## src/rtl/cr16_ext_mem_io.sv

```systemverilog
// Memory-mapped I/O target on the CR16 external data port: display, LEDs,
// switches, button press flags and a prescaled timer with a compare flag.
module cr16_ext_mem_io #(
  parameter logic [15:0] P_BASE_ADDRESS = 16'hFF00,
  parameter int unsigned P_TIMER_DIVIDE = 50000
) (
  input  logic        I_CLK,
  input  logic        I_NRESET,
  input  logic        I_ENABLE,
  input  logic [15:0] I_EXT_MEM_DATA,
  input  logic [15:0] I_EXT_MEM_ADDRESS,
  input  logic        I_EXT_MEM_WRITE_ENABLE,
  output logic [15:0] O_EXT_MEM_DATA,
  input  logic [9:0]  I_SWITCHES,
  input  logic [3:0]  I_NBUTTONS,
  output logic [9:0]  O_LEDS,
  output logic [15:0] O_DISPLAY_VALUE
);

  localparam logic [3:0]  OFF_DISPLAY = 4'h0;
  localparam logic [3:0]  OFF_LEDS    = 4'h1;
  localparam logic [3:0]  OFF_SWITCH  = 4'h2;
  localparam logic [3:0]  OFF_BTN     = 4'h3;
  localparam logic [3:0]  OFF_COUNT   = 4'h4;
  localparam logic [3:0]  OFF_COMPARE = 4'h5;
  localparam logic [3:0]  OFF_STATUS  = 4'h6;
  localparam logic [15:0] DIV_LAST    = 16'(P_TIMER_DIVIDE - 1);

  logic        hit;
  logic [3:0]  offset;
  logic        wr;

  logic [15:0] display_q;
  logic [9:0]  leds_q;
  logic [9:0]  sw_s1, sw_s2;
  logic [3:0]  btn_s1, btn_s2, btn_prev;
  logic [3:0]  btn_edge_q;
  logic [3:0]  btn_fall;
  logic [3:0]  btn_w1c;
  logic [15:0] presc_q;
  logic [15:0] count_q;
  logic [15:0] count_next;
  logic [15:0] compare_q;
  logic        match_q;
  logic        tick;
  logic        count_clr;
  logic        match_set;
  logic        match_w1c;
  logic [15:0] rd_mux;

  assign hit    = (I_EXT_MEM_ADDRESS[15:4] == P_BASE_ADDRESS[15:4]);
  assign offset = I_EXT_MEM_ADDRESS[3:0];
  assign wr     = I_EXT_MEM_WRITE_ENABLE & hit;

  assign btn_fall   = btn_prev & ~btn_s2;
  assign btn_w1c    = (wr && offset == OFF_BTN) ? I_EXT_MEM_DATA[3:0] : '0;

  assign tick       = I_ENABLE && (presc_q == DIV_LAST);
  assign count_clr  = wr && (offset == OFF_COUNT);
  assign count_next = count_q + 16'd1;
  // A count-clear write suppresses both the increment and the compare.
  assign match_set  = tick && !count_clr && (count_next == compare_q);
  assign match_w1c  = wr && (offset == OFF_STATUS) && I_EXT_MEM_DATA[0];

  always_comb begin
    rd_mux = '0;
    if (hit) begin
      case (offset)
        OFF_DISPLAY: rd_mux = display_q;
        OFF_LEDS:    rd_mux = {6'b0, leds_q};
        OFF_SWITCH:  rd_mux = {6'b0, sw_s2};
        OFF_BTN:     rd_mux = {12'b0, btn_edge_q};
        OFF_COUNT:   rd_mux = count_q;
        OFF_COMPARE: rd_mux = compare_q;
        OFF_STATUS:  rd_mux = {15'b0, match_q};
        default:     rd_mux = '0;
      endcase
    end
  end

  always_ff @(posedge I_CLK or negedge I_NRESET) begin
    if (!I_NRESET) begin
      O_EXT_MEM_DATA <= '0;
      display_q      <= '0;
      leds_q         <= '0;
      compare_q      <= '0;
    end else begin
      O_EXT_MEM_DATA <= rd_mux;
      if (wr && offset == OFF_DISPLAY) display_q <= I_EXT_MEM_DATA;
      if (wr && offset == OFF_LEDS)    leds_q    <= I_EXT_MEM_DATA[9:0];
      if (wr && offset == OFF_COMPARE) compare_q <= I_EXT_MEM_DATA;
    end
  end

  // Button flops reset to the released level so reset exit never looks like a press.
  always_ff @(posedge I_CLK or negedge I_NRESET) begin
    if (!I_NRESET) begin
      sw_s1      <= '0;
      sw_s2      <= '0;
      btn_s1     <= '1;
      btn_s2     <= '1;
      btn_prev   <= '1;
      btn_edge_q <= '0;
    end else begin
      sw_s1      <= I_SWITCHES;
      sw_s2      <= sw_s1;
      btn_s1     <= I_NBUTTONS;
      btn_s2     <= btn_s1;
      btn_prev   <= btn_s2;
      btn_edge_q <= (btn_edge_q & ~btn_w1c) | btn_fall;
    end
  end

  always_ff @(posedge I_CLK or negedge I_NRESET) begin
    if (!I_NRESET) begin
      presc_q <= '0;
      count_q <= '0;
      match_q <= 1'b0;
    end else begin
      if (count_clr) begin
        presc_q <= '0;
        count_q <= '0;
      end else if (tick) begin
        presc_q <= '0;
        count_q <= count_next;
      end else if (I_ENABLE) begin
        presc_q <= presc_q + 16'd1;
      end
      match_q <= (match_q & ~match_w1c) | match_set;
    end
  end

  assign O_LEDS          = leds_q;
  assign O_DISPLAY_VALUE = display_q;

endmodule

```

## config.mk

```make
export PLATFORM = asap7
export DESIGN_NAME = cr16_ext_mem_io
export DESIGN_NICKNAME = d
export VERILOG_FILES = /design/src/rtl/cr16_ext_mem_io.sv
export SDC_FILE = /design/constraint.sdc
export NUM_CORES = 1
export LEC_CHECK = 0
export BUFFER_PORTS_ARGS = -buffer_cell BUFx2_ASAP7_75t_R
export CORE_UTILIZATION = 55
export CORNER = TC
export CTS_CLUSTER_DIAMETER = 40
export CTS_CLUSTER_SIZE = 8
export DETAILED_ROUTE_END_ITERATION = 16
export PLACE_DENSITY = 0.84
export SETUP_SLACK_MARGIN = 15.0
export SLEW_MARGIN = 30
export SYNTH_ARGS = -nofsm -noshare
export SYNTH_HDL_FRONTEND = slang
export SYNTH_SLANG_ARGS = --single-unit
```

## constraint.sdc

```tcl
# times in ps, capacitances in fF
create_clock -name I_CLK -period 800 [get_ports I_CLK]
set_input_delay 80 -clock I_CLK [delete_from_list [all_inputs] [get_ports I_CLK]]
set_output_delay 80 -clock I_CLK [all_outputs]
set_load 1 [all_outputs]
```

==> results of run 1 <==
placed cells by master, fill, tap and decap left out, types with 10 or more instances in the layout:
cell type,count
DFFASRHQNx1,127
TIEHIx1,127
BUFx2,104
INVx1,96
OA21x2,51
AO21x1,41
OR3x1,29
NAND2x1,27
OR4x1,21
AND3x1,21
AND2x2,21
OA22x2,18
XNOR2x2,18
OR2x2,16
BUFx10,16
XOR2x2,15
NOR2x1,14
OAI21x1,14
AND4x1,10
where the power goes:
| part | total [uW] | switching [uW] | internal (uW) | leakage (uW) |
|---|---|---|---|---|
| Sequential | 160 | 12.4 | 148 | 0.0213 |
| Combinational | 53.2 | 26.3 | 26.9 | 0.0531 |
| Clock | 204 | 101 | 103 | 0.00766 |
through the flow:
step / instances / setup slack [ps] / instance area [sq um]
6_report: 940 / 417 / 114
3_3_place_gp: 890 / 375 / 105
2_1_floorplan: 728 / 459 / 97.7
5_1_grt: 940 / 413 / 114
4_1_cts: 940 / 423 / 114
3_5_place_dp: 894 / 362 / 106
worst max path at each step:
stage | end | slack (ps) | cells past startpoint
floorplan | match_q | 459 | 7
global placement | O_DISPLAY_VALUE[6] | 375 | 6
detailed placement | O_DISPLAY_VALUE[5] | 362 | 6
CTS | match_q | 423 | 6
global route | match_q | 413 | 6
finish | match_q | 417 | 6
critical path, cell delays in order (launching register included):
cell	delay [ps]
DFFASRHQNx1	93
OR5x1	79
OR4x1	58
AND3x1	26
OR4x1	34
OR5x1	53
OAI21x1	17
repair_timing:
item / in CTS / in global routing
hold endpoints to repair: 14 / 0
hold buffers: 14 / 0
setup buffers: 0 / 0
flip-flops by register name, indices dropped and copies added, names as in the netlist:
signal,cells
presc_q,16
sw_s2,10
btn_s2,4
O_DISPLAY_VALUE,16
sw_s1,10
compare_q,16
count_q,16
btn_edge_q,4
match_q,1
O_LEDS,10
btn_s1,4
btn_prev,4
O_EXT_MEM_DATA,16
layout make-up:
cell class,instances,area [sq um],area share (%)
sequential,127,48.1,42.4
multi-input combinational,353,37.9,33.4
clock buffer,17,3.37,2.97
inverter,96,4.20,3.70
timing repair buffer,111,8.50,7.49
tap,94,2.74,2.41
clock inverter,15,3.15,2.77
tie,127,5.55,4.89
layer usage:
| layer | track usage (%) | vias to the layer above | routed length, microns |
|---|---|---|---|
| M7 | 0 | - | 0 |
| M6 | 0 | 0 | 2 |
| M5 | 3.60 | 3 | 76 |
| M4 | 3.26 | 88 | 205 |
| M3 | 24.4 | 553 | 1080 |
| M2 | 20.8 | 3559 | 565 |
| M1 | - | 2372 | - |
cell families (layout without fill, tap and decap cells):
group                     Yosys count  count (layout)
AOI/OAI and AO/OA                 151             151
other                               1             127
buffers and inverters             121             239
DFF                               127             127
and+or+nand+nor                   169             169
xor gates and xnor gates           33              33
==> flow_summary.ini, run 1 <==
[status]
status = finished clean

[global_routing]
grt_max_degree = 67
grt-ovfl-total = 0
grt_pass1_vias = 6273
grtUsageTotal_pct = 10.7
grt_pass1_wl_microns = 3080

[clock_tree]
clockBufferDepth = 2
htree_levels = 4
clk_pin_slew_ps = 18
cts.sinks = 127
cts_root_buf = BUFx4
numCtsBuffers = 17
clock_latency_ps = 87
cts_tree = done
ctsResizeCount = 0

[worst_setup_path]
crit_type = reg -> reg
arrival_ps = 447
startpoint_type = register
r2r_slack_ps = 417
endpoint_kind = register
r2r_cells = 6
cp.required_ps = 865
crit_start = count_q[4]
regToRegEndpoint = match_q
r2r_start = count_q[4]
crit_fanout = 8

[synth]
yosys.area.top_type = DFFASRHQNx1
syn_area_sq_um = 92.2
synth_cells = 602
yosysMostFrequentCell = DFFASRHQNx1
synth-simple-area-share_pct = 16.9
yosys_warnings = 1
synth_xor_area_share_pct = 5.74
ys.flop_type = DFFASRHQNx1
syn_avg_cell_area_sq_um = 0.153
synthTopCellsByCount = DFFASRHQNx1 (127), INVx1 (96), OA21x2 (51)
ys_seq_area_share_pct = 52.2
synth-adder-area-share_pct = 0
synth_compound_area_share_pct = 18.4
async_reset_ff_share_pct = 100
synth_seq_cells = 127
yosys-top-cells-area = DFFASRHQNx1 (52%), OA21x2 (5.6%), INVx1 (4.6%), AO21x1 (3.9%), XNOR2x2 (3.1%)
synth_top_area_share_pct = 52.2
synth_cell_types = 29
synth_comb_area_leader = compound AO/OA/AOI/OAI gates

[finish]
area_growth_pct = 23.2
diodes = 0
fin_util_pct = 69.3
num-fill-cells = 762
nets = 883
final_layout_size_suffix_gt1_share_pct = 35.3

[route]
wl_per_cell_microns = 2.05
viasPerCell = 6.99
drt_pass1_iterations = 4
antenna_left = 0
wirelength_microns = 1930
first_iter_violations = 208
vias = 6575
drc = 0

[timing]
slew_headroom_pct = 37.1
max_slew.worst_pin.slew_ps = 201
fmax_ghz = 2.61
worst_hold_slack_ps = 11.2
setup_viol = 0
post-route-period-util_pct = 47.8
setup_tns_ps = 0
hold_violations = 0
finalClockSkew_ps = 7.86
rsz0062_at_grt = no
period_minus_slack_ps = 383
slew_viol_final = 0

[pwr]
power_density_mw_per_mm2 = 3680
ir_drop_v = 0.00134
p_leak_uw = 0.0821
fin_total_pwr_uw = 418

[place]
portBuffers = 91
gp_congestion = 0.565
place.detailed.hpwl_microns = 1410

[flow_run]
cap_violations = 0

[floorplan]
core-area_sq_um = 164
start_util_pct = 56.3
fp-row-count = 47
io_pins = 92
dieWidth_microns = 14.9
dieArea_sq_um = 223
die_h_microns = 14.9

[min_path]
whs_path_depth = 2
hp-start = I_SWITCHES[1]
min_path_type = in -> reg
whs_endpoint = sw_s1[1]
(Power assumes the default switching activity.)
==> inputs of run 2 (changes only) <==
--- a/config.mk
+++ b/config.mk
@@ -6,7 +6,7 @@
 export NUM_CORES = 1
 export LEC_CHECK = 0
 export BUFFER_PORTS_ARGS = -buffer_cell BUFx2_ASAP7_75t_R
-export CORE_UTILIZATION = 55
+export CORE_UTILIZATION = 53
 export CORNER = TC
 export CTS_CLUSTER_DIAMETER = 40
 export CTS_CLUSTER_SIZE = 8
==> constraint.sdc (replaced) <==
# times in ps, capacitances in fF
create_clock -name I_CLK -period 320 [get_ports I_CLK]
set_input_delay 32 -clock I_CLK [delete_from_list [all_inputs] [get_ports I_CLK]]
set_output_delay 32 -clock I_CLK [all_outputs]
set_load 1 [all_outputs]
==> flow_summary.ini, run 2 (synthesized netlist as in run 1, its figures left out) <==
[status]
status = finished, violations left
failed_checks = negative setup slack

[worst_setup_path]
startpoint_type = register
cp.required_ps = 384
critPathMaxStageDelay_ps = 71
crit_type = reg -> reg
crit_family = simple AND/OR/NAND/NOR gates
cp_cell_sequence = OR5x1 > OR4x1 > AND3x1 > OR4x1 > OR5x1 > OAI21x1
crit_fanout = 6
path_buf_inv = 0
r2r_slack_ps = -3
slowest_stage = DFFASRHQNx1
arrival_ps = 388
endpoint_kind = register

[timing]
post-route-period-util_pct = 101
slew_viol_final = 0
setup_tns_ps = -3.15
max_slew.worst_pin.slew_ps = 157
finalClockSkew_ps = 5.69
setup_viol = 1
slew_headroom_pct = 50.9
rsz0062_at_grt = yes
fmax_ghz = 3.09
layout_setup_ws_ps = -3.15
hold_violations = 0
period_minus_slack_ps = 323

[pwr]
pwr-share-comb_pct = 18.1
power_density_mw_per_mm2 = 8810
seq_power_share_pct = 35.5
fin_total_pwr_uw = 1090
ir_drop_v = 0.00345
p_sw_share_pct = 32.2
clock_power_share_pct = 46.5
p_leak_uw = 0.0954
p_int_uw = 741
switching_power_uw = 352

[finish]
diodes = 0
nets = 1017
mostFrequentLayoutCell = BUFx2
num-fill-cells = 706
final_cells = 1076
final_cell_mix = BUFx2 (182), DFFASRHQNx1 (127), TIEHIx1 (127), INVx1 (96), BUFx3 (55)
final_layout_size_suffix_gt1_share_pct = 44.3
area_growth_pct = 34.7
fin_util_pct = 73.0

[clock_tree]
clockBufferDepth = 2
cts_tree = done
clk_pin_slew_ps = 17
numCtsBuffers = 17
cts_root_buf = BUFx4
cts.sinks = 127
htree_levels = 4
clock_latency_ps = 85

[route]
m2_length_microns = 628
viasPerCell = 6.76
vias = 7271
first_iter_violations = 165
wl_per_cell_microns = 1.99
drc = 0
antenna_left = 0
m3_length_microns = 1190
dr_wl_m4_microns = 261
drt_pass1_iterations = 4
wirelength_microns = 2140

[global_routing]
grt_max_degree = 45
grtUsageTotal_pct = 11.7
grt_pass1_vias = 6959
grt_pass1_wl_microns = 3380
grt-ovfl-total = 0

[floorplan]
core-area_sq_um = 170
start_util_pct = 54.2
fp-row-count = 48
dieArea_sq_um = 231
io_pins = 92
die_h_microns = 15.2
dieWidth_microns = 15.2

[place]
place.detailed.hpwl_microns = 1440
dp.cells = 943
portBuffers = 91
gp_congestion = 0.601

[flow_run]
cap_violations = 0

[min_path]
min_path_type = in -> reg
run 2: metal layers:
metal | share of wire [%] | track usage (%)
M7 | 0 | 0
M6 | 0 | 0
M5 | 3.0 | 3.03
M4 | 12 | 3.29
M3 | 55 | 26.6
M2 | 29 | 23.5
run 2: final cells by class:
| type | count | area [sq um] | share of cell area, % |
|---|---|---|---|
| Sequential cell | 127 | 48.1 | 38.8 |
| Multi-Input combinational cell | 353 | 37.9 | 30.5 |
| Timing Repair Buffer | 245 | 19.2 | 15.5 |
| Tie cell | 127 | 5.55 | 4.48 |
| Inverter | 96 | 4.20 | 3.38 |
| Clock buffer | 18 | 3.57 | 2.88 |
| Tap cell | 96 | 2.80 | 2.26 |
| Clock inverter | 14 | 2.74 | 2.21 |
run 2: final timing paths:
path                                       to          startpoint  cells after the start
worst max-delay path                  match_q          count_q[4]                      6
worst min-delay path            compare_q[10]  I_EXT_MEM_DATA[10]                      4
worst max register to register        match_q          count_q[4]                      6
worst min register to register       sw_s2[6]            sw_s1[6]                      1
max in group asynchronous           btn_s1[0]            I_NRESET                      4
min in group asynchronous            sw_s2[2]            I_NRESET                      4
run 2: power by group through the flow:
| stage | Sequential (uW) | Combinational, uW | Clock, uW |
|---|---|---|---|
| 2_1_floorplan | 402 | 101 | 0 |
| 3_3_place_gp | 395 | 167 | 0 |
| 3_5_place_dp | 396 | 169 | 0 |
| 4_1_cts | 388 | 192 | 507 |
| 5_1_grt | 389 | 206 | 525 |
| 6_report | 388 | 197 | 508 |
run 2: what timing repair did:
| action | in CTS | in global routing |
|---|---|---|
| hold buffers | 92 | 0 |
| resized for setup | 1 | 2 |
| endpoints found under the setup margin | 7 | 8 |
| pin swaps | 10 | 5 |
| cloned | 0 | 0 |
| hold endpoints to repair | 93 | 0 |
| setup buffers | 5 | 4 |
run 2: worst register-to-register path, stage delays in order, from the launching register on:
cell,delay [ps]
DFFASRHQNx1,71
OR5x1,65
OR4x1,49
AND3x1,21
OR4x1,34
OR5x1,50
OAI21x1,13
run 2: per-stage QoR:
stage	setup slack, ps	cell area [sq um]	hold slack [ps]
after global routing	-8.27	124	1.35
final	-3.15	124	4.99
after global placement	-2.00	110	37.4
after CTS	-1.58	124	4.12
after detailed placement	-6.91	110	37.5
after floorplan	-16.5	97.7	5.33
==> inputs of run 3 (changes only) <==
--- a/config.mk
+++ b/config.mk
@@ -12,8 +12,7 @@
 export CTS_CLUSTER_SIZE = 8
 export DETAILED_ROUTE_END_ITERATION = 16
 export PLACE_DENSITY = 0.84
-export SETUP_SLACK_MARGIN = 15.0
-export SLEW_MARGIN = 30
+export SETUP_SLACK_MARGIN = 50.0
 export SYNTH_ARGS = -nofsm -noshare
 export SYNTH_HDL_FRONTEND = slang
 export SYNTH_SLANG_ARGS = --single-unit
==> flow_summary.ini, run 3 (synthesized netlist as in run 1, its figures left out) <==
[route]
wl_per_cell_microns = 2.02
viasPerCell = 6.69
antenna_left = 0
first_iter_violations = 200
vias = 7368
wirelength_microns = 2230
drc = 0
drt_pass1_iterations = 4

[worst_setup_path]
cp.required_ps = 387
crit_family = simple AND/OR/NAND/NOR gates
cp_common_cell = OR5x1
crit_start = count_q[4]
r2r_start = count_q[4]
regToRegEndpoint = match_q
endpoint_kind = register
r2r_cells = 7
slowest_stage = DFFASRHQNx1
cp_cell_sequence = OR5x1 > BUFx3 > OR2x2 > XNOR2x2 > OR3x1 > OR5x1 > OAI21x1
path_buf_inv = 1
setup.worst_path.end = match_q
crit_type = reg -> reg
crit_fanout = 4
arrival_ps = 384
startpoint_type = register
cp_num_cells = 7
critPathMaxStageDelay_ps = 73
r2r_slack_ps = 3

[timing]
rsz0062_at_grt = yes
slew_headroom_pct = 51.2
layout_setup_ws_ps = 2.70
period_minus_slack_ps = 317
post-route-period-util_pct = 99.2
setup_tns_ps = 0
finalClockSkew_ps = 9.98
max_slew.worst_pin.slew_ps = 156
hold_violations = 0
worst_hold_slack_ps = 2.40
fmax_ghz = 3.15
slew_viol_final = 0
setup_viol = 0

[min_path]
min_path_type = in -> reg

[pwr]
switching_power_uw = 374
seq_power_share_pct = 34.6
p_int_uw = 744
p_sw_share_pct = 33.4
p_leak_uw = 0.102
power_density_mw_per_mm2 = 8750
fin_total_pwr_uw = 1120
pwr-share-comb_pct = 19.2
clock_power_share_pct = 46.2
ir_drop_v = 0.00458

[finish]
diodes = 0
final_layout_size_suffix_gt1_share_pct = 46.3
fin_util_pct = 75.1
area_growth_pct = 38.6
final_cell_mix = BUFx2 (183), DFFASRHQNx1 (127), TIEHIx1 (127), INVx1 (95), BUFx3 (72)
num-fill-cells = 661
nets = 1043
mostFrequentLayoutCell = BUFx2

[global_routing]
grt_max_degree = 47
grt-ovfl-total = 0
grt_pass1_vias = 6941
grtUsageTotal_pct = 12.1
grt_pass1_wl_microns = 3480

[floorplan]
io_pins = 92
die_h_microns = 15.2
fp-row-count = 48
dieWidth_microns = 15.2
core-area_sq_um = 170
start_util_pct = 54.2
dieArea_sq_um = 231

[clock_tree]
clk_pin_slew_ps = 18
cts.sinks = 127
clockBufferDepth = 2
htree_levels = 4
cts_root_buf = BUFx4
clock_latency_ps = 88
numCtsBuffers = 17
cts_tree = done

[place]
gp_congestion = 0.603
place.detailed.hpwl_microns = 1440
portBuffers = 91
pre_cts_ws_ps = -2.69

[flow_run]
cap_violations = 0

[status]
status = finished clean
[run 3: cell count changes in the layout (fill, tap and decap cells not counted), moves of 2 or more]
| cell | change |
|---|---|
| BUFx6f | +6 |
| INVx6 | -2 |
| CKINVDCx10 | +2 |
| CKINVDCx6p67 | -2 |
| CKINVDCx8 | +2 |
| BUFx3 | +17 |
| NAND2x1 | -4 |
| NAND2x2 | +4 |
[run 3: power groups by stage]
stage / Clock (uW) / Combinational (uW) / Sequential (uW)
CTS: 513 / 198 / 387
global placement: 0 / 164 / 396
global route: 533 / 223 / 388
floorplan: 0 / 101 / 402
finish: 516 / 215 / 387
detailed placement: 0 / 166 / 397
[run 3: metrics by stage]
stage | area, sq um | cells
global route | 128 | 1102
CTS | 126 | 1086
detailed placement | 110 | 942
floorplan | 97.9 | 728
global placement | 110 | 942
finish | 128 | 1102
[run 3: cell type report]
cell class	count	area (sq um)	share of cell area [%]
Tap cell	96	2.80	2.19
Inverter	96	4.21	3.30
Clock buffer	17	3.37	2.64
Tie cell	127	5.55	4.35
Sequential cell	127	48.1	37.7
Multi-Input combinational cell	353	38.2	29.9
Clock inverter	15	3.44	2.69
Timing Repair Buffer	271	22.0	17.2
[run 3: worst min path at each step]
stage | endpoint | slack [ps] | startpoint | cells past startpoint
floorplan | btn_prev[0] | 5 | I_NRESET | 0
global placement | sw_s1[1] | 37 | I_SWITCHES[1] | 1
detailed placement | btn_s1[1] | 37 | I_NBUTTONS[1] | 1
CTS | O_DISPLAY_VALUE[10] | 4 | I_EXT_MEM_DATA[10] | 4
global route | O_DISPLAY_VALUE[11] | 0.4 | I_EXT_MEM_DATA[11] | 4
finish | compare_q[10] | 2 | I_EXT_MEM_DATA[10] | 4
[run 3: routing by layer]
layer	up-vias	wire, microns	track usage (%)
M1	2692	-	-
M3	623	1240	27.7
M4	83	272	3.62
M5	0	67	2.82
M6	0	0	0
M7	-	0	0
M2	3970	651	24.3
[run 3: worst reg2reg max path: cells and delay by family (launching register included)]
| family | cells | stage delay [ps] |
|---|---|---|
| buffers and inverters | 1 | 27 |
| AND/OR/NAND/NOR | 4 | 159 |
| AO/OA/AOI/OAI | 1 | 14 |
| XOR/XNOR | 1 | 27 |
| flip-flops | 1 | 73 |
[run 3: what timing repair did]
item                                    in CTS  in global routing
endpoints found under the hold margin      107                  0
pin swaps                                   30                 25
resized for setup                            6                 13
endpoints found under the setup margin      22                 27
gates cloned                                 0                  0
hold buffers                                93                  0
setup buffers                               19                 16
